### config.mk
export PLATFORM = ihp-sg13g2
export DESIGN_NAME = addsub_arbiter
export DESIGN_NICKNAME = d
export VERILOG_FILES = /design/src/rtl/addsub_pkg.sv /design/src/rtl/addsub_core.sv /design/src/rtl/addsub_arbiter.sv
export SDC_FILE = /design/constraint.sdc
export NUM_CORES = 1
export LEC_CHECK = 0
export BUFFER_PORTS_ARGS = -buffer_cell sg13g2_buf_1
export CAP_MARGIN = 15
export CELL_PAD_IN_SITES_DETAIL_PLACEMENT = 0
export CELL_PAD_IN_SITES_GLOBAL_PLACEMENT = 1
export CORE_UTILIZATION = 39
export DETAILED_ROUTE_END_ITERATION = 8
export GPL_TIMING_DRIVEN = 0
export PLACE_DENSITY = 0.77
export SYNTH_ARGS = -nofsm -noshare
export SYNTH_HDL_FRONTEND = slang
export SYNTH_HIERARCHICAL = 1
export SYNTH_SLANG_ARGS = --single-unit
### constraint.sdc
create_clock -name clk -period 1.81 [get_ports clk]
set_input_delay 0.2715 -clock clk [delete_from_list [all_inputs] [get_ports clk]]
set_output_delay 0.2715 -clock clk [all_outputs]
set_load 0.005 [all_outputs]
### src/rtl/addsub_pkg.sv
// Shared constants and FSM encoding for the shared add/subtract datapath.
package addsub_pkg;

  localparam int WORD_W = 32;

  localparam logic OP_ADD = 1'b0;
  localparam logic OP_SUB = 1'b1;

  typedef enum logic [1:0] {
    IDLE = 2'd0,
    BUSY = 2'd1,
    DONE = 2'd2
  } state_t;

endpackage

### src/rtl/addsub_core.sv
// Purely combinational 32-bit add/subtract with carry-out and signed overflow.
module addsub_core
  import addsub_pkg::*;
(
  input  logic signed [WORD_W-1:0] a,
  input  logic signed [WORD_W-1:0] b,
  input  logic                     sub,
  output logic signed [WORD_W-1:0] sum,
  output logic                     cout,
  output logic                     ovf
);

  logic signed [WORD_W-1:0] b_eff;
  logic                     cin;
  logic        [WORD_W:0]   full;

  always_comb begin
    b_eff = (sub == OP_SUB) ? ~b : b;
    cin   = (sub == OP_ADD) ? 1'b0 : 1'b1;
    full  = {1'b0, a} + {1'b0, b_eff} + {{WORD_W{1'b0}}, cin};
    sum   = full[WORD_W-1:0];
    cout  = full[WORD_W];
    ovf   = (a[WORD_W-1] == b_eff[WORD_W-1]) && (sum[WORD_W-1] != a[WORD_W-1]);
  end

endmodule

### src/rtl/addsub_arbiter.sv
// Round-robin arbiter sharing one add/subtract datapath among NREQ requesters,
// holding operands for SETTLE cycles before capturing a tagged response.
module addsub_arbiter
  import addsub_pkg::*;
#(
  parameter int NREQ   = 4,
  parameter int IDW    = 2,
  parameter int SETTLE = 2
) (
  input  logic                   clk,
  input  logic                   rst,
  input  logic [NREQ-1:0]        req_valid,
  output logic [NREQ-1:0]        req_ready,
  input  logic [NREQ-1:0]        req_sub,
  input  logic [NREQ*WORD_W-1:0] req_a,
  input  logic [NREQ*WORD_W-1:0] req_b,
  output logic                   resp_valid,
  input  logic                   resp_ready,
  output logic [IDW-1:0]         resp_id,
  output logic [WORD_W-1:0]      resp_sum,
  output logic                   resp_cout,
  output logic                   resp_ovf,
  output logic                   busy
);

  localparam int CNT_W = 4;

  state_t                   state, state_nxt;
  logic [IDW-1:0]           rr_ptr;
  logic [IDW-1:0]           winner;
  logic                     found;
  logic                     accept;
  logic                     resp_fire;
  logic [CNT_W-1:0]         cnt;

  logic signed [WORD_W-1:0] a_p0;
  logic signed [WORD_W-1:0] b_p0;
  logic                     sub_p0;
  logic [IDW-1:0]           id_p0;

  logic signed [WORD_W-1:0] sum_c;
  logic                     cout_c;
  logic                     ovf_c;

  // Returns {found, index}: first valid requester after ptr, wrapping at NREQ-1.
  function automatic logic [IDW:0] pick_winner(input logic [NREQ-1:0] valid,
                                               input logic [IDW-1:0]  ptr);
    logic [IDW:0] res;
    int           idx;
    res = '0;
    for (int k = NREQ; k >= 1; k--) begin
      idx = (int'(ptr) + k) % NREQ;
      if (valid[idx]) res = {1'b1, idx[IDW-1:0]};
    end
    return res;
  endfunction

  always_comb begin
    {found, winner} = pick_winner(req_valid, rr_ptr);
    accept          = (state == IDLE) && found && !rst;
    resp_fire       = (state == DONE) && resp_valid && resp_ready;
    busy            = (state != IDLE) && !rst;
    req_ready       = '0;
    if (accept) req_ready[winner] = 1'b1;
  end

  always_comb begin
    state_nxt = state;
    case (state)
      IDLE:    if (accept) state_nxt = BUSY;
      BUSY:    if (cnt == '0) state_nxt = DONE;
      DONE:    if (resp_fire) state_nxt = IDLE;
      default: state_nxt = IDLE;
    endcase
  end

  // Stage p0: operands captured at acceptance, held through the settle window
  always_ff @(posedge clk) begin
    if (accept) begin
      a_p0   <= req_a[winner*WORD_W +: WORD_W];
      b_p0   <= req_b[winner*WORD_W +: WORD_W];
      sub_p0 <= req_sub[winner];
      id_p0  <= winner;
    end
  end

  addsub_core u_core (
    .a    (a_p0),
    .b    (b_p0),
    .sub  (sub_p0),
    .sum  (sum_c),
    .cout (cout_c),
    .ovf  (ovf_c)
  );

  // Stage p1: settled result registered onto the response channel
  always_ff @(posedge clk) begin
    if (rst) begin
      state      <= IDLE;
      rr_ptr     <= IDW'(NREQ - 1);
      cnt        <= '0;
      resp_valid <= 1'b0;
      resp_id    <= '0;
      resp_sum   <= '0;
      resp_cout  <= 1'b0;
      resp_ovf   <= 1'b0;
    end else begin
      state <= state_nxt;
      if (accept) begin
        rr_ptr <= winner;
        cnt    <= CNT_W'(SETTLE - 1);
      end else if (state == BUSY && cnt != '0) begin
        cnt <= cnt - 1'b1;
      end
      if (state == BUSY && cnt == '0) begin
        resp_valid <= 1'b1;
        resp_id    <= id_p0;
        resp_sum   <= sum_c;
        resp_cout  <= cout_c;
        resp_ovf   <= ovf_c;
      end else if (resp_fire) begin
        resp_valid <= 1'b0;
      end
    end
  end

  assert property (@(posedge clk) disable iff (rst) $onehot0(req_ready));

endmodule

==> reports/metrics.yaml, run 1 <==
logic_synthesis:
  synth_area_sq_um: 20000
  synthMuxAreaShare: 0.0644
  synth_xor_area_frac: 0.0691
  ys_warn_count: 4
  synth_comb_area_leader: "compound AO/OA/AOI/OAI gates"
  syn_inst: 1484
  ys_ff_latch: 112
  yosysSeqAreaShare: 0.275
  synth-simple-area-share: 0.191
  synth_compound_area_frac: 0.260
  syn_area_per_cell_sq_um: 13.5
  yosys.cell_types.count: 38
sta:
  setup_viol: 29
  drv_fanout: 1
  whs_ps: 193
  rsz0062_at_grt: "yes"
  fin_worst_skew_ps: 15.4
  period_share: 1.24
  fin_crit_ps: 2250
  slew_viol_final: 0
  setup_slack_ps: -440
  max-slew-margin-rel: 0.867
  worst_pin_slew_ps: 334
  max_freq_mhz: 445
  hold_violations: 0
grt:
  grt_antenna_before_repair: 0
  grt_pass1_vias: 13576
  grt_max_degree: 17
  grt_pass1_wl_microns: 101000
  grt_usage: 0.133
  grt_overflow: 0
route:
  drt-wirelength-per-cell_microns: 32.4
  drt_iter0_drc: 942
  drtAntennaViolNets: 0
  via_per_inst: 6.30
  vias: 13702
  first_pass_iters: 5
  post-route-drc-count: 0
  wl_microns: 70500
critical_path:
  setup.worst_path.class: "register to register"
  crit_path_start_kind: "register"
  end_kind: "register"
  cp_max_fo: 6
  arrival_ps: 2440
  worstPathRequired_ps: 2010
floorplan:
  ios: 309
  core_region_area_sq_um: 50300
  start_util: 0.397
  die_w_microns: 261
  die-area_sq_um: 68300
  fp.dieH_microns: 261
  nWellTaps: 0
  row_count: 59
placement:
  post-place-ws_ps: -2260
  dpl_cell_area_sq_um: 23900
  dp_hpwl_microns: 57100
  port-buffer-count: 306
  gp_congestion: 0.608
  dp_cells: 2013
run_status:
  failed_checks: "max-fanout violations, negative setup slack"
  outcome: "complete, but fails checks"
cts:
  path_clk_slew_ps: 30
  htree_levels: 4
  clk_path_buf_depth: 2
  cts_tree: "done"
  cts_buffers: 17
  clkLatencyLatePin_ps: 310
  clock_sinks: 112
  root_buffer: "buf_8"
final_layout:
  antenna_cells: 0
  drive_gt1_frac: 0.141
  fin_cells: 2174
  fillCellCount: 2974
  finalNetCount: 2428
  synthToLayoutAreaGrowth_pct: 36.0
  stdcell_area_sq_um: 27200
power_and_ir_drop:
  power.density_nw_per_um2: 694
  vdd_drop_max_uv: 18200
  leakage_uw: 1.62
  finalPower_uw: 18900
flow_run:
  maxCapViolCount: 0
min_path:
  hold_class: "input port to register"
## final cells by class
cell class | count | area [sq um] | area share
clock buffer | 32 | 858 | 0.0316
sequential | 112 | 5520 | 0.203
buffer | 135 | 2160 | 0.0795
tie | 112 | 813 | 0.0299
timing repair buffer | 569 | 5180 | 0.191
inverter | 116 | 660 | 0.0243
multi-input combinational | 1098 | 12000 | 0.441
## critical path: stages, from the launching register on
cell and delay [ps]:
dfrbpq_2 200, buf_8 80, buf_16 80, buf_1 90, nor2b_1 60, a22oi_1 140, a221oi_1 90, or4_1 240
a21o_2 170, o21ai_1 120, buf_2 150, nand3_1 100, a221oi_1 170, buf_2 140, a22oi_1 80, or3_1 150
nand2_2 40, a21oi_2 50
## metrics by stage
| stage | TNS [ps] | util |
|---|---|---|
| finish | -7090 | 0.540 |
| floorplan | -301 | - |
| CTS | -6830 | 0.532 |
| detailed placement | -74470 | 0.475 |
| global route | -9860 | 0.540 |
| global placement | -11710 | 0.459 |
## flip-flops by register name, indices dropped and copies added (netlist names)
register,flops
a_p0,32
b_p0,32
cnt,4
id_p0,2
resp_cout,1
resp_id,2
resp_ovf,1
resp_sum,32
resp_valid,1
rr_ptr,2
state,2
sub_p0,1
## metal layers
metal / wire length (microns) / track usage / vias to the layer above
Metal5: 120 / 0 / -
Metal1: - / - / 6599
Metal4: 4000 / 0.00638 / 12
Metal3: 32200 / 0.219 / 617
Metal2: 34200 / 0.315 / 6474
## final timing paths
path               endpoint  startpoint  slack [ps]  cells after the start
hold reg to reg    id_p0[0]    id_p0[0]         290                      2
hold / removal     b_p0[24]  req_b[120]         190                      3
setup / recovery  resp_cout      sub_p0        -440                     17
setup reg to reg  resp_cout      sub_p0        -440                     17
## layout by cell type, fill, tap and decap left out, types with 61 or more instances in the layout
master / netlist / final
buf_1: 45 / 527
a22oi_1: 95 / 95
inv_1: 114 / 112
mux2_1: 61 / 61
dfrbpq_1: 112 / 92
nand2_1: 145 / 134
a21oi_1: 104 / 86
buf_2: 47 / 86
tiehi: 1 / 112
a221oi_1: 89 / 89
xnor2_1: 66 / 66
o21ai_1: 183 / 183
## where the power goes
group | internal (uW) | total (uW) | switching, uW
sequential | 4520 | 5110 | 595
combinational | 5470 | 11500 | 6020
clock | 1420 | 2260 | 834
total | 11400 | 18900 | 7450
## synthesized netlist by cell type (all sizes together)
master / number / area share
xor2: 29 / 0.021
nand3: 60 / 0.027
xnor2: 66 / 0.048
nand3b: 6 / 0.0038
tiehi: 1 / 0.00036
a21oi: 105 / 0.048
and2: 22 / 0.010
o21ai: 183 / 0.083
a21o: 20 / 0.013
nor2: 49 / 0.018
or4: 4 / 0.0029
nor2b: 37 / 0.017
nand4: 8 / 0.0044
nor3: 33 / 0.015
mux2: 70 / 0.064
or3: 9 / 0.0057
and3: 8 / 0.0051
or2: 21 / 0.0096
dfrbpq: 112 / 0.27
nand2: 145 / 0.053
nor4: 8 / 0.0049
a22oi: 95 / 0.052
a221oi: 89 / 0.065
buf: 157 / 0.11
inv: 116 / 0.032
nand2b: 31 / 0.015
## cells by family after synthesis
family,Yosys count
AO/OA/AOI/OAI,492
AND/OR/NAND/NOR,441
buffers and inverters,273
flip-flops,112
XOR/XNOR,95
multiplexers,70
other,1
## timing repair
| item | 4_1_cts | 5_1_grt |
|---|---|---|
| setup buffers | 135 | 60 |
| resized for setup | 203 | 74 |
| endpoints found under the setup margin | 99 | 75 |
| pin swaps | 87 | 101 |
| hold buffers | 0 | 0 |
(Power assumes the default switching activity.)
==> run 2: changes to the inputs <==
==> constraint.sdc (replaced) <==
create_clock -name clk -period 1.81 [get_ports clk]
set_input_delay 0.2715 -clock clk [delete_from_list [all_inputs] [get_ports clk]]
set_output_delay 0.2715 -clock clk [all_outputs]
set_load 0.02 [all_outputs]
==> run 2 against run 1 <==
- the flow still finishes with violations (max-fanout violations, negative setup slack)
- fmax increased by 1.5%
- critical path depth increased by 6
- clock power about the same
- sequential power about the same
- largest power group unchanged
==> reports/metrics.yaml, run 2 (synthesized netlist as in run 1, its figures left out) <==
sta:
  max-slew-margin-rel: 0.862  # -0.00427
  period_share: 1.23  # -0.0178
  drv_fanout: 1  # unchanged
  setup_slack_ps: -407  # +32.2 ps
  hold_violations: 0  # unchanged
  fin_worst_skew_ps: 16.0  # +0.527 ps
  worst_pin_slew_ps: 345  # +10.7 ps
  whs_ps: 196  # +3.41 ps
  max_freq_mhz: 451  # +1.5%
  rsz0062_at_grt: "yes"
  setup_viol: 29  # unchanged
  fin_crit_ps: 2220  # -32.2 ps
  slew_viol_final: 0  # unchanged
final_layout:
  multiInputGateArea_sq_um: 12000  # about the same
  largestRegisters: "a_p0 x32, b_p0 x32, resp_sum x32"
  drive_gt1_frac: 0.140  # -0.00115
  finalNetCount: 2453  # +1.0%
  post-route-util: 0.543  # +0.00321
  seqCellArea_sq_um: 5530  # about the same
  layout_common_cells: "buf_1 (554), o21ai_1 (183), nand2_1 (135)"
  synthToLayoutAreaGrowth_pct: 36.8
  antenna_cells: 0  # unchanged
  fillCellCount: 2971  # -0.10%
  final_common_cell: "buf_1"
critical_path:
  cp_max_fo: 4  # -2
  crit_path_start_kind: "register"
  crit_slowest_cell: "dfrbpq_2"
  end_kind: "register"
  cp_top_family: "buffers and inverters"
  arrival_ps: 2400  # -40 ps
  setup.worst_path.class: "register to register"
  critPathMaxStageDelay_ps: 190  # -50 ps
  cp_cell_sequence: "buf_2 > or2_1 > a221oi_1 > nor2_1 > buf_1 > buf_1 > buf_1 > buf_1 > buf_1 > buf_1 > buf_1 > buf_1 > buf_1 > buf_1 > buf_1 > a22oi_1 > buf_2 > buf_2 > nor2b_1 > nand3b_1 > xnor2_1 > nand2_2 > a21oi_2"
  path_buf_inv: 14  # +9
  worstPathRequired_ps: 1990  # -20 ps
  cpMostUsedCell: "buf_1"
power_and_ir_drop:
  power.density_nw_per_um2: 700  # +0.74%
  combPwrFrac: 0.614  # +0.005
  leakage_uw: 1.61  # -0.59%
  intPower_uw: 11500  # +0.67%
  vdd_drop_max_uv: 19100  # +4.7%
  seq_power_share: 0.268  # -0.003
  finalPower_uw: 19100  # +1.3%
  switching_share: 0.399  # +0.00402
  netSwitchingPower_uw: 7620  # +2.4%
  p_clk_frac: 0.118  # -0.002
route:
  drt_iter0_drc: 1046  # +11%
  via_per_inst: 6.29  # -0.21%
  wl_metal3_microns: 32200  # about the same
  drt-wirelength-per-cell_microns: 32.1  # -1.2%
  vias: 13831  # +0.94%
  wl_microns: 70500  # about the same
  metal2_length_microns: 33200  # -2.8%
  wl_metal4_microns: 4960  # +24%
  post-route-drc-count: 0  # unchanged
  drtAntennaViolNets: 0  # unchanged
  first_pass_iters: 5  # unchanged
floorplan:
  fp.dieH_microns: 261  # unchanged
  die_w_microns: 261  # unchanged
  nWellTaps: 0  # unchanged
  ios: 309  # unchanged
  start_util: 0.397  # unchanged
  row_count: 59  # unchanged
  die-area_sq_um: 68300  # unchanged
  core_region_area_sq_um: 50300  # unchanged
cts:
  root_buffer: "buf_8"
  holdBufCountCts: 0  # unchanged
  clkLatencyLatePin_ps: 320  # about the same
  clk_path_buf_depth: 2  # unchanged
  cts_tree: "done"
  htree_levels: 4  # unchanged
  clock_sinks: 112  # unchanged
  path_clk_slew_ps: 30  # about the same
  cts_buffers: 17  # unchanged
grt:
  grt_usage: 0.133  # about the same
  grt_pass1_vias: 13563  # -0.096%
  grt_pass1_wl_microns: 101000  # about the same
  grt_antenna_before_repair: 0  # unchanged
  grt_max_degree: 17  # unchanged
  grt_overflow: 0  # unchanged
placement:
  port-buffer-count: 306  # unchanged
  dp_hpwl_microns: 57100  # unchanged
  post-place-ws_ps: -2260  # unchanged
  gp_congestion: 0.608  # unchanged
run_status:
  outcome: "complete, but fails checks"
  failed_checks: "max-fanout violations, negative setup slack"
min_path:
  hold_class: "input port to register"
flow_run:
  maxCapViolCount: 0  # unchanged
==> run 2: cell types whose count changed in the layout (fill, tap and decap cells not counted), sizes merged <==
cell	change
buf	+25
==> run 2: worst register-to-register path, stage delays in order, from the launching register on <==
cell and delay [ps]:
dfrbpq_2 190, buf_2 90, or2_1 110, a221oi_1 120
nor2_1 80, buf_1 70, buf_1 60, buf_1 70
buf_1 70, buf_1 60, buf_1 60, buf_1 60
buf_1 60, buf_1 70, buf_1 60, buf_1 60
a22oi_1 80, buf_2 110, buf_2 90, nor2b_1 30
nand3b_1 110, xnor2_1 160, nand2_2 130, a21oi_2 70
==> run 2: layout make-up <==
cell class,instances,share of cell area
Multi-Input combinational cell,1098,0.438
Sequential cell,112,0.202
Timing Repair Buffer,596,0.196
Buffer,133,0.0788
Clock buffer,32,0.0314
Tie cell,112,0.0298
Inverter,116,0.0238
==> run 2: power by group through the flow <==
stage               Clock, uW  Sequential (uW)  Combinational, uW
finish                   2250             5120              11700
global route             2390             5220              12700
CTS                      2290             5080              11000
detailed placement          0             5040               9420
global placement            0             5020               9000
floorplan                   0             4960               6800
==> run 2: worst paths after layout <==
check / end / startpoint / cells after the start / slack, ps
max: resp_sum[4] / sub_p0 / 23 / -410
max reg2reg: resp_sum[4] / sub_p0 / 23 / -410
min reg2reg: id_p0[0] / id_p0[0] / 2 / 290
min: b_p0[24] / req_b[120] / 3 / 200
==> run 2: timing repair <==
| action | in CTS | in global routing |
|---|---|---|
| gates resized for setup | 211 | 72 |
| endpoints found under the hold margin | 0 | 0 |
| pin swaps | 89 | 101 |
| setup buffers | 133 | 82 |
| setup endpoints to repair | 99 | 81 |
==> run 2: layer usage <==
layer / up-vias / global-route usage / part of all wire
Metal5: - / 0 / 0.0013
Metal4: 10 / 0.00569 / 0.070
Metal3: 665 / 0.218 / 0.46
Metal2: 6507 / 0.316 / 0.47
Metal1: 6649 / - / -
==> run 2: per-stage QoR <==
stage / instances / instance area [sq um] / TNS, ps
floorplan: 1595 / 20900 / -301
global placement: 1901 / 23100 / -11710
detailed placement: 2013 / 23900 / -74630
CTS: 2154 / 26800 / -6640
global route: 2199 / 27300 / -10010
finish: 2199 / 27300 / -7000
==> run 3: changes to the inputs <==
--- a/config.mk
+++ b/config.mk
@@ -9,10 +9,11 @@
 export CAP_MARGIN = 15
 export CELL_PAD_IN_SITES_DETAIL_PLACEMENT = 0
 export CELL_PAD_IN_SITES_GLOBAL_PLACEMENT = 1
+export CORE_MARGIN = 24
 export CORE_UTILIZATION = 39
 export DETAILED_ROUTE_END_ITERATION = 8
 export GPL_TIMING_DRIVEN = 0
-export PLACE_DENSITY = 0.77
+export PLACE_DENSITY = 0.86
 export SYNTH_ARGS = -nofsm -noshare
 export SYNTH_HDL_FRONTEND = slang
 export SYNTH_HIERARCHICAL = 1
==> run 3 against run 2 <==
- the flow still finishes with violations (max-fanout violations, negative setup slack)
- non-clock buffer count down 2
- power up 1.3%
- first-iteration DRC count up 6.3%
- critical endpoint is now resp_cout
==> reports/metrics.yaml, run 3 (synthesized netlist as in run 1, its figures left out) <==
sta:
  worst_pin_slew_ps: 317  # -28.2 ps
  max-slew-margin-rel: 0.874  # +0.0112
  slew_viol_final: 0  # unchanged
  max_freq_mhz: 425  # -5.7%
  hold_violations: 0  # unchanged
  period_share: 1.30  # +0.0742
  setup_tns_ps: -10170  # -3170 ps
  fin_worst_skew_ps: 21.7  # +5.76 ps
  drv_fanout: 1  # unchanged
  rsz0062_at_grt: "yes"
  whs_ps: 197  # +0.943 ps
  setup_slack_ps: -542  # -134 ps
  fin_crit_ps: 2350  # +134 ps
  setup_viol: 30  # +3.4%
route:
  via_per_inst: 6.34  # +0.86%
  wl_metal4_microns: 6810  # +37%
  drt_iter0_drc: 1112  # +6.3%
  vias: 13937  # +0.77%
  wl_metal3_microns: 31900  # -0.86%
  post-route-drc-count: 0  # unchanged
  wl_microns: 72300  # +2.5%
  drt-wirelength-per-cell_microns: 32.9  # +2.6%
  metal2_length_microns: 33400  # +0.46%
  first_pass_iters: 5  # unchanged
  drtAntennaViolNets: 0  # unchanged
critical_path:
  reg2reg_slack_ps: -540  # -130 ps
  arrival_ps: 2550  # +150 ps
  crit_slowest_cell: "or4_1"
  timing.rr.start: "sub_p0"
  path_buf_inv: 4  # -10
  crit_path_start_kind: "register"
  cp_max_fo: 6  # +2
  end_kind: "register"
  worstPathRequired_ps: 2000  # about the same
  cp_top_family: "compound AO/OA/AOI/OAI gates"
  cp_cell_sequence: "buf_8 > buf_1 > nor2b_1 > a22oi_1 > o21ai_1 > or4_1 > a21o_2 > o21ai_1 > buf_2 > nand3_1 > a221oi_1 > buf_2 > a22oi_1 > or3_1 > nand2_2 > a21oi_1"
  setup.worst_path.class: "register to register"
  r2r_cells: 16  # -30%
  critPathMaxStageDelay_ps: 240  # +50 ps
  timing.rr.end: "resp_cout"
grt:
  grt_antenna_before_repair: 0  # unchanged
  grt_pass1_wl_microns: 101000  # about the same
  grt_overflow: 0  # unchanged
  grt_usage: 0.119  # -0.0135
  grt_max_degree: 17  # unchanged
  grt_pass1_vias: 13410  # -1.1%
floorplan:
  start_util: 0.396  # -0.000843
  ios: 309  # unchanged
  die-area_sq_um: 75200  # +10%
  row_count: 59  # unchanged
  core_region_area_sq_um: 50400  # +0.21%
  die_w_microns: 274  # +5.0%
  fp.dieH_microns: 274  # +5.0%
  nWellTaps: 0  # unchanged
power_and_ir_drop:
  power.density_nw_per_um2: 707  # +1.0%
  leakage_uw: 1.62  # +0.93%
  vdd_drop_max_uv: 36700  # +92%
  finalPower_uw: 19400  # +1.3%
cts:
  root_buffer: "buf_8"
  clk_path_buf_depth: 2  # unchanged
  clock_sinks: 112  # unchanged
  htree_levels: 4  # unchanged
  path_clk_slew_ps: 30  # about the same
  holdBufCountCts: 0  # unchanged
  clkLatencyLatePin_ps: 320  # about the same
  cts_buffers: 17  # unchanged
  cts_tree: "done"
final_layout:
  finalNetCount: 2451  # -0.082%
  largestRegisters: "a_p0 x32, b_p0 x32, resp_sum x32"
  final_common_cell: "buf_1"
  synthToLayoutAreaGrowth_pct: 37.2
  antenna_cells: 0  # unchanged
  fin_cells: 2197  # -0.091%
  drive_gt1_frac: 0.135  # -0.00488
  fillCellCount: 2907  # -2.2%
  layout_common_cells: "buf_1 (556), o21ai_1 (183), nand2_1 (137)"
min_path:
  hold_path_depth: 3  # unchanged
  hold_start: "req_a[127]"
  hold_class: "input port to register"
  hold_end: "a_p0[31]"
flow_run:
  maxCapViolCount: 0  # unchanged
placement:
  port-buffer-count: 306  # unchanged
  gp_congestion: 0.614  # +1.1%
  dp_hpwl_microns: 58100  # +1.8%
  dp_cells: 2013  # unchanged
run_status:
  outcome: "complete, but fails checks"
  failed_checks: "max-fanout violations, negative setup slack"
run 3: report_power, final:
part           switching (uW)  internal [uW]
Clock                     796           1420
Sequential                574           4510
Combinational            6380           5680
run 3: worst max path at each step:
stage                  start           end  slack, ps  depth (start not counted)
floorplan           a_p0[10]     resp_cout       -120                         15
global placement      sub_p0   resp_sum[3]       -710                         12
detailed placement    sub_p0  resp_sum[26]      -2180                         21
CTS                   sub_p0     resp_cout       -380                         19
global route          sub_p0  resp_sum[22]       -650                         17
finish                sub_p0     resp_cout       -540                         16
run 3: metrics by stage:
| stage | setup WS (ps) | cell area (sq um) | utilization |
|---|---|---|---|
| after floorplan | -121 | 20900 | - |
| after global placement | -710 | 23100 | 0.458 |
| after detailed placement | -2180 | 23900 | 0.474 |
| after CTS | -379 | 26500 | 0.525 |
| after global routing | -648 | 27400 | 0.543 |
| final | -542 | 27400 | 0.543 |
run 3: final cells by class:
| type | instances | area (sq um) | share of cell area |
|---|---|---|---|
| multi-input cells | 1098 | 12000 | 0.437 |
| flip-flops and latches | 112 | 5520 | 0.201 |
| repair buffers | 588 | 5290 | 0.193 |
| plain buffers | 139 | 2290 | 0.0835 |
| clock buffers | 32 | 858 | 0.0313 |
| tie cells | 112 | 813 | 0.0297 |
| inverters | 116 | 664 | 0.0242 |
run 3: layer usage:
layer   part of all wire  vias up  GRT usage
Metal4             0.094       17    0.00903
Metal2              0.46     6485      0.286
Metal3              0.44      796      0.191
Metal1                 -     6639          -
Metal5            0.0020        -          0
run 3: what timing repair did:
item,4_1_cts,5_1_grt
setup endpoints to repair,94,73
gates cloned,0,0
resized for setup,177,79
pin swaps,92,93
setup buffers,123,80
endpoints found under the hold margin,0,0
run 3: tightest hold or removal path, delay by kind of cell:
| family | cells | cell delay [ps] |
|---|---|---|
| buffers and inverters | 1 | 50 |
| AOI/OAI and AO/OA | 2 | 120 |
